==> config.mk <==
export PLATFORM = asap7
export DESIGN_NAME = mips_watchdog_timer
export DESIGN_NICKNAME = d
export VERILOG_FILES = /design/src/rtl/mips_watchdog_timer.sv
export SDC_FILE = /design/constraint.sdc
export NUM_CORES = 1
export LEC_CHECK = 0
export CORE_UTILIZATION = 35
export CORNER = WC
export DETAILED_ROUTE_END_ITERATION = 8
export DONT_BUFFER_PORTS = 1
export PLACE_DENSITY_LB_ADDON = 0.1
export SKIP_CTS_REPAIR_TIMING = 1
export SYNTH_ARGS = -nofsm -noshare
export SYNTH_HDL_FRONTEND = slang
export SYNTH_SLANG_ARGS = --single-unit
==> constraint.sdc <==
# times in ps, capacitances in fF
create_clock -name i_clk -period 671 [get_ports i_clk]
set_input_delay 67.1 -clock i_clk [delete_from_list [all_inputs] [get_ports i_clk]]
set_output_delay 67.1 -clock i_clk [all_outputs]
set_load 3 [all_outputs]
==> src/rtl/mips_watchdog_timer.sv <==
// Watchdog timer for the single-cycle MIPS core: counts down from a software-written
// period and emits a fixed-length reset pulse on timeout unless kicked.
module mips_watchdog_timer #(
   parameter int COUNTER_WIDTH   = 32,
   parameter int RESET_PULSE_LEN = 4,
   parameter int PULSE_CNT_WIDTH = 3
) (
   input  logic                     i_clk,
   input  logic                     i_reset,
   input  logic                     i_period_w_en,
   input  logic [COUNTER_WIDTH-1:0] i_period,
   input  logic                     i_kick,
   output logic                     o_wdt_reset,
   output logic [COUNTER_WIDTH-1:0] o_count,
   output logic                     o_armed,
   output logic                     o_expired
);

   typedef enum logic [1:0] {
      ST_DISABLED = 2'd0,
      ST_ARMED    = 2'd1,
      ST_FIRE     = 2'd2
   } state_e;

   localparam logic [COUNTER_WIDTH-1:0]   CNT_ONE    = COUNTER_WIDTH'(1);
   localparam logic [COUNTER_WIDTH-1:0]   CNT_ZERO   = '0;
   localparam logic [PULSE_CNT_WIDTH-1:0] PULSE_LAST = PULSE_CNT_WIDTH'(RESET_PULSE_LEN - 1);

   state_e                     state_q, state_d;
   logic [COUNTER_WIDTH-1:0]   period_q, period_d;
   logic [COUNTER_WIDTH-1:0]   count_q, count_d;
   logic [PULSE_CNT_WIDTH-1:0] pulse_cnt_q, pulse_cnt_d;
   logic                       wdt_reset_q, wdt_reset_d;
   logic                       armed_q, armed_d;
   logic                       expired_q, expired_d;
   logic                       zero_write;

   assign zero_write = i_period_w_en && (i_period == CNT_ZERO);

   always_comb begin
      state_d     = state_q;
      period_d    = i_period_w_en ? i_period : period_q;
      count_d     = count_q;
      pulse_cnt_d = pulse_cnt_q;
      wdt_reset_d = wdt_reset_q;
      expired_d   = zero_write ? 1'b0 : expired_q;

      unique case (state_q)
         ST_DISABLED: begin
            if (i_period_w_en) begin
               count_d = i_period;
               if (!zero_write) state_d = ST_ARMED;
            end
         end
         ST_ARMED: begin
            // A write takes priority over a kick arriving in the same cycle.
            if (i_period_w_en) begin
               count_d = i_period;
               if (zero_write) state_d = ST_DISABLED;
            end else if (i_kick) begin
               count_d = period_q;
            end else if (count_q > CNT_ONE) begin
               count_d = count_q - CNT_ONE;
            end else begin
               state_d     = ST_FIRE;
               count_d     = CNT_ZERO;
               wdt_reset_d = 1'b1;
               expired_d   = 1'b1;
               pulse_cnt_d = PULSE_LAST;
            end
         end
         ST_FIRE: begin
            // Pulse length is fixed; writes only choose where we go afterwards.
            if (pulse_cnt_q == '0) begin
               wdt_reset_d = 1'b0;
               if (period_d != CNT_ZERO) begin
                  state_d = ST_ARMED;
                  count_d = period_d;
               end else begin
                  state_d = ST_DISABLED;
                  count_d = CNT_ZERO;
               end
            end else begin
               pulse_cnt_d = pulse_cnt_q - 1'b1;
            end
         end
         default: begin
            state_d     = ST_DISABLED;
            count_d     = CNT_ZERO;
            wdt_reset_d = 1'b0;
         end
      endcase

      armed_d = (state_d == ST_ARMED);
   end

   always_ff @(posedge i_clk) begin
      if (i_reset) begin
         state_q     <= ST_DISABLED;
         period_q    <= '0;
         count_q     <= '0;
         pulse_cnt_q <= '0;
         wdt_reset_q <= 1'b0;
         armed_q     <= 1'b0;
         expired_q   <= 1'b0;
      end else begin
         state_q     <= state_d;
         period_q    <= period_d;
         count_q     <= count_d;
         pulse_cnt_q <= pulse_cnt_d;
         wdt_reset_q <= wdt_reset_d;
         armed_q     <= armed_d;
         expired_q   <= expired_d;
      end
   end

   assign o_wdt_reset = wdt_reset_q;
   assign o_count     = count_q;
   assign o_armed     = armed_q;
   assign o_expired   = expired_q;

endmodule

### After elaboration in Yosys (flattened, before gate mapping)

Index checks and enable logic that the tools add are counted.

* muxes and demuxes: 32
* add/sub/neg operators: 2
* $lt $le $gt $ge: 1
* bitwise operators: 1
* reduce and logical (&&, ||, !) cells: 9
* eq/ne operators: 9

Operator list (number)
* $mux W32: 7
* $pmux W32 S3: 1
* $gt A32 B1 Y1 const B: 1
* $logic_not A32 Y1: 1
* $reduce_bool A32 Y1: 1
* $sub A32 B1 Y32 const B: 1
* $mux W2: 7
* $mux W3: 4
* $ne A2 B2 Y1 const B: 6
* $mux W1: 10
* $reduce_and A5 Y1: 2
* $pmux W2 S3: 1
* $pmux W3 S2: 1
* $eq A2 B1 Y1 const B: 2
* $logic_not A3 Y1: 1
* $pmux W1 S3: 1
* $sub A3 B1 Y3 const B: 1
* $eq A2 B2 Y1 const B: 1
* $logic_not A2 Y1: 1
* $reduce_and A2 Y1: 1
* $reduce_bool A2 Y1: 1
* $logic_and A1 B1 Y1: 1
* $not A1 Y1: 1

* flip-flop bits (word level): 72
* output and inout port bits: 35
* logic and storage cells: 61
* input bits: 36

### Logic depth before layout (Yosys ltp)

Gate-level depths: netlist of run 1.

* depth in word-level cells: 7
* depth in mapped cells: 10
* mapped depth without buffers: 6

### Worst setup path before layout of run 1

OpenSTA, ideal clock, no wires.

* path kind: reg2reg
* start: register count_q[1] (netlist: o_count[1])
* end: register count_q[20] (netlist: o_count[20])
* data arrival time: 477.9 ps
* library setup time: 8.5 ps
* setup slack: 184.7 ps
* clock period less this slack: 486.3 ps
* required time: 662.5 ps
* cell stages (with the launch flop): 9
* cells stage by stage: DFFHQNx1 -> AND4x1 -> AND4x1 -> BUFx3 -> AND3x1 -> XNOR2x2 -> AO221x1 -> OA211x2 -> BUFx2

* longest elaborated chain between the ends: 5

Ends and longest elaborated chain
* start, declared: RTL line 31 `logic [COUNTER_WIDTH-1:0] count_q, count_d;`
* start signal, assigned: RTL line 109 `count_q <= count_d;`
* $sub A32 B1 Y32 or $gt A32 B1 Y1 (tied branches): RTL line 63, 62
* $mux W32 (*): RTL line 62 `end else if (count_q > CNT_ONE) begin`
* $mux W32 (*): RTL line 60 `end else if (i_kick) begin`
* $mux W32 (*): RTL line 57 `if (i_period_w_en) begin`
* $pmux W32 S3 (*): RTL line 48 `unique case (state_q)`

Every way passes the cells marked *; elsewhere a longest branch is shown, timed or not.
A chain may end at the register's enable or synchronous reset.

### Worst setup path in the final report of run 1

* start: register state_q[1]
* end: register count_q[24] (netlist: o_count[24])

* longest elaborated chain between the ends: 3

Ends and longest elaborated chain
* start, declared: RTL line 29 `state_e state_q, state_d;`
* start signal, assigned: RTL line 107 `state_q <= state_d;`
* $eq A2 B2 Y1 or $logic_not A2 Y1 (tied branches): RTL line 48
* $ne A2 B2 Y1 (no line)
* $reduce_and A2 Y1 (no line)

Several ways; a longest one is shown, not always the timed one.

==> reports/metrics.yaml, run 1 <==
sta:
  drv_slew: 0
  final.period_utilization_pct: 84.57
  report.final.hold_viol_count: 0
  slew_headroom_pct: 15.51
  min_period_ps: 567.5
  setup_viol: 0
  tns_ps: 0
  hold_ws_ps: 5.704
  fin_worst_skew_ps: 6.793
  grt_setup_unrepaired: "false"
  clock.fmax_ghz: 1.762
  tightestPinTransition_ps: 270.4
clock_tree:
  root_buffer: "BUFx4"
  h-tree-depth: 3
  clkSinkCount: 71
  numCtsBuffers: 9
  clk_pin_slew_ps: 33
  clkLatencyLatePin_ps: 94
  cts_tree: "done"
  clockBufferDepth: 2
synthesis:
  ys_types: 40
  syn_area_per_cell_um2: 0.1215
  seq_area_frac_synth_pct: 28.93
  async_flop_share_pct: 0
  synth.most_common_cell: "DFFHQNx1"
  syn_nets: 625
  synth_common_cells: "DFFHQNx1 (71), BUFx2 (54), AO21x1 (53)"
  synth_ff_type: "DFFHQNx1"
  synth_top_area_share_pct: 28.93
  syn_area_um2: 71.57
  synthTopCellsByArea: "DFFHQNx1 (29%), AO21x1 (6.5%), OA211x2 (6.2%)"
  synth_top_area_cell: "DFFHQNx1"
  ys_seq_elements: 71
  synth_cells: 589
  yosysWarnings: 1
drt:
  vias: 5507
  firstDrtPassIters: 3
  drt-initial-drc-count: 145
  wire_per_inst_um: 3.085
  drcViolationCount: 0
  detail-route-antenna-nets: 0
  wl_m2_um: 854
  drt_wl_total_um: 2042
  wl_m4_um: 189
  wl_m3_um: 922
  vias_per_cell: 8.319
die:
  die_y_um: 16.30
  rows: 52
  start_util_pct: 35.76
  ios: 71
  die_area_um2: 265.7
  design.core.area_um2: 200.2
  die_w_um: 16.30
worst_setup_path:
  critPathMaxFanout: 18
  r2r_setup_slack_ps: 104
  worstPathArrival_ps: 654
  r2r-start: "state_q[1]$_SDFF_PP0_"
  r2r-end: "o_count[24]$_SDFFE_PP0P_"
  cp_slowest_stage_delay_ps: 142
  criticalPathCategory: "register to register"
  crit_top_cell: "AO21x1"
  end_kind: "register"
  worstPathRequired_ps: 758
  reg2reg_depth: 6
  crit_chain: "INVx1 -> NAND2x1 -> AO21x1 -> OAI22x1 -> AO21x1 -> OA211x2"
  critPathSlowestCell: "AO21x1"
  critical_path.startpoint_type: "register"
global_routing:
  grt_max_degree: 52
  overflow: 0
  track_usage_pct: 8.964
  grt_pass1_wl_um: 2843
  grt_pass1_vias: 4534
worst_hold_path:
  hp-class: "input pin to register"
  worst_hold_startpoint: "i_period[5]"
  whs_endpoint: "period_q[5]$_SDFF_PP0_"
  holdPathStages: 3
power_and_ir_drop:
  power_density_nw_per_um2: 3334
  vdd_drop_max_mv: 0.7577
  p_leak_uw: 0.7587
finish:
  final_nets: 592
  antenna_cells: 0
  syn2layout_area_growth_pct: 0.9170
  final_layout_size_suffix_gt1_share_pct: 32.62
  final_core_util_pct: 36.09
  fillers: 990
placed_design:
  finalWeightedCongestion: 0.5938
  io_buffers: 0
  hpwl_um: 1475
outcome:
  status: "finished clean"
job:
  maxCapViolCount: 0
-- cell type report --
class                      instances  area, um2  area share (%)
clock inverter                     1    0.07290          0.1009
timing repair buffer              29      2.114           2.927
multi-input combinational        393      42.78           59.22
clock buffer                      12      1.225           1.696
sequential                        71      20.70           28.66
inverter                          52      2.304           3.189
tap                              104      3.033           4.199
-- flip-flops by register name (all words and copies together), names as in the netlist --
| signal | flops |
|---|---|
| o_count | 32 |
| period_q | 32 |
| pulse_cnt_q | 3 |
| o_armed | 1 |
| o_expired | 1 |
| o_wdt_reset | 1 |
| state_q | 1 |
-- where the power goes --
group	internal, uW	switching, uW	total (uW)
logic	32.5	33.8	66.9
clock network	24.7	34.3	59.1
registers	106	8.56	115
-- per-layer routing --
layer  part of all wire [%]  vias up  track usage [%]
M1                        -     2009                -
M2                       42     3111            21.69
M3                       45      327            16.00
M4                      9.3       60            3.201
M5                      3.7        0            3.169
M6                        0        0                0
M7                        0        -                0
-- critical path, delay by kind of cell (launching register included) --
kind,cells,cell delay [ps]
buffers and inverters,1,65
DFF,1,130
AOI/OAI and AO/OA,4,314
and+or+nand+nor,1,43
-- worst max-delay path by stage --
stage / from / endpoint / slack (ps) / cells after the start
after detailed placement: state_q[1]$_SDFF_PP0_ / o_count[24]$_SDFFE_PP0P_ / 116 / 6
after CTS: state_q[1]$_SDFF_PP0_ / o_count[24]$_SDFFE_PP0P_ / 106 / 6
after floorplan: o_count[1]$_SDFFE_PP0P_ / o_count[20]$_SDFFE_PP0P_ / 185 / 8
final: state_q[1]$_SDFF_PP0_ / o_count[24]$_SDFFE_PP0P_ / 104 / 6
after global routing: state_q[1]$_SDFF_PP0_ / o_count[24]$_SDFFE_PP0P_ / 79 / 6
after global placement: state_q[1]$_SDFF_PP0_ / o_count[24]$_SDFFE_PP0P_ / 127 / 6
-- logic make-up (layout without fill, tap and decap cells) --
logic type	after synthesis	after routing	share of synthesized area, %
simple gates	195	195	25.91
compound gates	176	176	28.97
buf+inv	125	94	11.31
flops	71	71	28.93
xor+xnor	21	21	4.706
fa+ha+maj	1	1	0.1833
-- placed cells by master, fill, tap and decap left out, types with 2 or more instances in the layout --
master / instances
OAI21x1: 6
OA22x2: 3
INVx1: 50
AO221x1: 7
XNOR2x2: 20
OR4x1: 8
OR3x1: 6
OA222x2: 4
NAND3x1: 5
AOI221x1: 6
AO32x1: 7
AOI211x1: 3
NAND2x1: 42
AND3x1: 31
AND4x1: 16
AND2x2: 26
AND5x1: 11
BUFx4f: 2
OAI22x1: 13
OA211x2: 38
BUFx2: 30
INVx2: 2
OA21x2: 24
AO31x2: 2
NOR2x1: 28
OR5x1: 4
AO21x1: 53
AOI21x1: 4
OR2x2: 14
BUFx4: 9
DFFHQNx1: 71
AOI22x1: 5
-- per-stage QoR --
| stage | cell area, um2 | setup slack, ps | total power, uW | cells |
|---|---|---|---|---|
| after floorplan | 71.57 | 184.7 | 180.6 | 589 |
| after global placement | 69.18 | 127.2 | 182.4 | 625 |
| after detailed placement | 69.18 | 116.0 | 182.3 | 625 |
| after CTS | 70.48 | 106.3 | 238.8 | 638 |
| after global routing | 72.23 | 79.03 | 248.5 | 662 |
| final | 72.23 | 103.5 | 240.8 | 662 |
No activity file was read; power rests on OpenSTA's default activity.
==> run 2, diff against run 1 <==
- clock period: 671 -> 595 ps (I/O delays scaled with it)
==> reports/metrics.yaml, run 2 (synthesis results as in run 1) <==
worst_setup_path:
  worstPathRequired_ps: 687
  r2r-end: "o_count[22]$_SDFFE_PP0P_"
  critical_path.startpoint_type: "register"
  startpoint: "o_count[10]$_SDFFE_PP0P_"
  critPathBufInv: 0
  crit_family: "simple AND/OR/NAND/NOR gates"
  critPathMaxFanout: 23
  r2r-start: "o_count[10]$_SDFFE_PP0P_"
  criticalPathCategory: "register to register"
  reg2reg_depth: 6
  crit_chain: "AND4x1 -> AND5x1 -> AND3x2 -> NOR2x2 -> AO221x1 -> OA211x2"
  critPathSlowestCell: "DFFHQNx1"
  end_kind: "register"
  worstPathArrival_ps: 615
  r2r_setup_slack_ps: 71
  cp_slowest_stage_delay_ps: 119
global_routing:
  grt_pass1_vias: 4705
  grt_max_degree: 52
  grt_pass1_wl_um: 2934
  track_usage_pct: 9.196
  overflow: 0
worst_hold_path:
  holdPathStages: 3
  worst_hold_startpoint: "i_period[10]"
  whs_endpoint: "o_count[10]$_SDFFE_PP0P_"
  hp-class: "input pin to register"
die:
  die_area_um2: 265.7
  die_y_um: 16.30
  rows: 52
  die_w_um: 16.30
  start_util_pct: 35.76
  design.core.area_um2: 200.2
  ios: 71
sta:
  tns_ps: 0
  min_period_ps: 523.5
  final.period_utilization_pct: 87.98
  tightestPinTransition_ps: 189.8
  slew_headroom_pct: 40.70
  setup_viol: 0
  grt_setup_unrepaired: "false"
  report.final.hold_viol_count: 0
  clock.fmax_ghz: 1.910
  fin_worst_skew_ps: 8.127
  drv_slew: 0
finish:
  multiInputGateArea_um2: 42.78
  final_layout_size_suffix_gt1_share_pct: 34.61
  final_nets: 606
  layout.cells.most_common: "DFFHQNx1"
  fin_area_um2: 74.37
  fillers: 1027
  antenna_cells: 0
  syn2layout_area_growth_pct: 3.912
  register_area_um2: 20.70
  most-common-layout-cells: "DFFHQNx1 (71), AO21x1 (53), INVx1 (50)"
drt:
  firstDrtPassIters: 4
  drt-initial-drc-count: 146
  wire_per_inst_um: 3.065
  vias: 5578
  drcViolationCount: 0
  vias_per_cell: 8.215
  detail-route-antenna-nets: 0
  drt_wl_total_um: 2081
clock_tree:
  clkLatencyLatePin_ps: 96
  numCtsBuffers: 9
  clk_pin_slew_ps: 37
  clkSinkCount: 71
  cts_tree: "done"
  h-tree-depth: 3
  root_buffer: "BUFx4"
  clockBufferDepth: 2
power_and_ir_drop:
  total_power_uw: 309.5
  vdd_drop_max_mv: 1.376
  power_density_nw_per_um2: 4161
  p_leak_uw: 0.7994
job:
  maxCapViolCount: 0
placed_design:
  finalWeightedCongestion: 0.5864
  io_buffers: 0
  placed_area_um2: 69.95
  hpwl_um: 1516
outcome:
  status: "finished clean"
[run 2: worst max-delay path by stage]
stage | endpoint | slack, ps | depth (start not counted)
finish | o_count[22]$_SDFFE_PP0P_ | 71 | 6
global route | o_count[22]$_SDFFE_PP0P_ | 55 | 6
CTS | o_count[22]$_SDFFE_PP0P_ | 74 | 6
detailed placement | o_count[0]$_SDFFE_PP0P_ | 79 | 6
global placement | o_count[0]$_SDFFE_PP0P_ | 80 | 6
floorplan | o_count[20]$_SDFFE_PP0P_ | 109 | 8
[run 2: area by class of cell]
cell class | count | share of cell area [%]
Tap cell | 104 | 4.078
Clock inverter | 2 | 0.1960
Timing Repair Buffer | 43 | 4.274
Clock buffer | 14 | 2.999
Inverter | 52 | 3.097
Sequential cell | 71 | 27.84
Multi-Input combinational cell | 393 | 57.52
[run 2: metal layers]
| layer | global-route usage, % | vias up | routed length, um |
|---|---|---|---|
| M7 | 0 | - | 0 |
| M6 | 0 | 0 | 0 |
| M5 | 2.815 | 0 | 73 |
| M4 | 3.439 | 59 | 190 |
| M3 | 16.70 | 324 | 929 |
| M2 | 22.15 | 3155 | 887 |
| M1 | - | 2040 | - |
[run 2: through the flow]
| stage | util, % | cells | worst slack (ps) | hold slack [ps] |
|---|---|---|---|---|
| 4_1_cts | 36.14 | 651 | 74.07 | -53.63 |
| 3_5_place_dp | 34.95 | 635 | 78.65 | 56.89 |
| 5_1_grt | 37.16 | 679 | 54.67 | 0.4293 |
| 3_3_place_gp | 34.95 | 635 | 80.31 | 57.21 |
| 2_1_floorplan | - | 589 | 108.7 | 74.51 |
| 6_report | 37.16 | 679 | 71.50 | 5.716 |
[run 2: worst reg2reg max path: cells and delay by family (launching register included)]
kind	cells	stage delay (ps)
and+or+nand+nor	4	292
DFF	1	119
AOI/OAI and AO/OA	2	110
[run 2: power breakdown]
group / internal (uW) / switching [uW] / total [uW]
registers: 119 / 8.46 / 128
logic: 37.7 / 40.6 / 78.8
clock network: 58.9 / 43.6 / 103
==> run 3, diff against run 2 <==
- CTS_CLUSTER_SIZE: not set -> 12
- PLACE_DENSITY_LB_ADDON: 0.1 -> not set
==> reports/metrics.yaml, run 3 (synthesis results as in run 1) <==
outcome:
  status: "finished clean"
placed_design:
  placed_area_um2: 69.77
  dpl.cell_count: 633
  hpwl_um: 1458
  finalWeightedCongestion: 0.6522
  io_buffers: 0
die:
  die_y_um: 16.30
  ios: 71
  start_util_pct: 35.76
  die_area_um2: 265.7
  die_w_um: 16.30
  design.core.area_um2: 200.2
  rows: 52
finish:
  most-common-layout-cells: "DFFHQNx1 (71), AO21x1 (53), INVx1 (50)"
  fin_cells: 682
  final_layout_size_suffix_gt1_share_pct: 34.95
  fin_area_um2: 73.89
  fillers: 943
  layout.cells.most_common: "DFFHQNx1"
  final_nets: 609
  antenna_cells: 0
  final_core_util_pct: 36.92
  syn2layout_area_growth_pct: 3.239
job:
  maxCapViolCount: 0
worst_setup_path:
  critPathMaxFanout: 22
  critical_path.startpoint_type: "register"
  worstPathArrival_ps: 607
  criticalPathCategory: "register to register"
  cp_slowest_stage_delay_ps: 114
  critPathSlowestCell: "DFFHQNx1"
  crit_family: "compound AO/OA/AOI/OAI gates"
  worstPathRequired_ps: 669
  crit_chain: "NAND2x1 -> OA211x2 -> BUFx2 -> AO21x1 -> AO21x1 -> OAI22x1 -> BUFx2"
  critPathBufInv: 2
  end_kind: "register"
drt:
  drt-initial-drc-count: 259
  vias_per_cell: 8.416
  firstDrtPassIters: 4
  wire_per_inst_um: 2.960
  detail-route-antenna-nets: 0
  vias: 5740
  drcViolationCount: 0
  drt_wl_total_um: 2019
worst_hold_path:
  hp-class: "input pin to register"
sta:
  drv_slew: 0
  grt_setup_unrepaired: "false"
  min_period_ps: 532.8
  clock.fmax_ghz: 1.877
  tns_ps: 0
  tightestPinTransition_ps: 200.0
  report.final.hold_viol_count: 0
  fin_worst_skew_ps: 8.387
  setup_viol: 0
  final.period_utilization_pct: 89.55
  slew_headroom_pct: 37.50
  hold_ws_ps: 8.749
power_and_ir_drop:
  p_leak_uw: 0.7856
  vdd_drop_max_mv: 1.108
  power_density_nw_per_um2: 3854
global_routing:
  grt_pass1_vias: 4795
  track_usage_pct: 8.727
  grt_max_degree: 52
  grtUsagem3_pct: 16.24
  overflow: 0
  grt_most_used_layer: "M2"
  gr-usage-m2_pct: 19.02
  m4_usage_pct: 4.491
  grt_pass1_wl_um: 2830
clock_tree:
  clkLatencyLatePin_ps: 96
  clkSinkCount: 71
  cts_tree: "done"
  clk_pin_slew_ps: 39
  clockBufferDepth: 2
  root_buffer: "BUFx4"
  h-tree-depth: 3
  numCtsBuffers: 9
run 3: cell types whose count changed in the layout (fill, tap and decap cells not counted):
| cell | previous run | this run |
|---|---|---|
| BUFx2 | 40 | 47 |
| INVx5 | 0 | 1 |
| BUFx4f | 2 | 0 |
| BUFx3 | 3 | 0 |
| BUFx24 | 2 | 0 |
| INVx3 | 2 | 3 |
| BUFx10 | 1 | 2 |
run 3: path summary, 6_finish.rpt:
check / slack, ps / cells past startpoint / to / start
min reg2reg: 92 / 1 / pulse_cnt_q[2]$_SDFFE_PP0P_ / pulse_cnt_q[2]$_SDFFE_PP0P_
max: 62 / 7 / o_count[7]$_SDFFE_PP0P_ / state_q[1]$_SDFF_PP0_
min: 9 / 3 / o_count[25]$_SDFFE_PP0P_ / i_period[25]
max reg2reg: 62 / 7 / o_count[7]$_SDFFE_PP0P_ / state_q[1]$_SDFF_PP0_
run 3: cell type report:
type                       instances  area, um2  area share (%)
inverter                          52      2.304           3.118
clock inverter                     4     0.3208          0.4341
timing repair buffer              46      3.353           4.538
clock buffer                      12      1.400           1.894
multi-input combinational        393      42.78           57.89
tap                              104      3.033           4.104
sequential                        71      20.70           28.02
run 3: where the power goes:
group | internal [uW] | leakage [uW] | switching [uW] | total [uW]
Sequential | 119 | 0.197 | 8.86 | 129
Combinational | 37.9 | 0.559 | 40.2 | 78.7
Clock | 36.0 | 0.0292 | 41.6 | 77.6
Total | 193 | 0.786 | 90.6 | 285
run 3: per-layer routing:
metal,part of all wire [%],up-vias,wire length [um]
M7,0,-,0
M6,0,0,0
M5,3.9,0,79
M4,13,72,272
M3,47,453,939
M2,36,3169,727
M1,-,2046,-
run 3: worst register-to-register path: stages, from the launching register on:
cell and delay, ps:
DFFHQNx1 114, NAND2x1 39, OA211x2 99, BUFx2 100, AO21x1 67, AO21x1 41
OAI22x1 21, BUFx2 32
run 3: per-stage QoR:
stage          worst slack [ps]  power [uW]
6_report                  62.20       284.8
5_1_grt                   49.44       293.2
4_1_cts                   80.71       280.2
3_5_place_dp              85.51       205.8
3_3_place_gp              85.77       205.6
2_1_floorplan             108.7       203.6
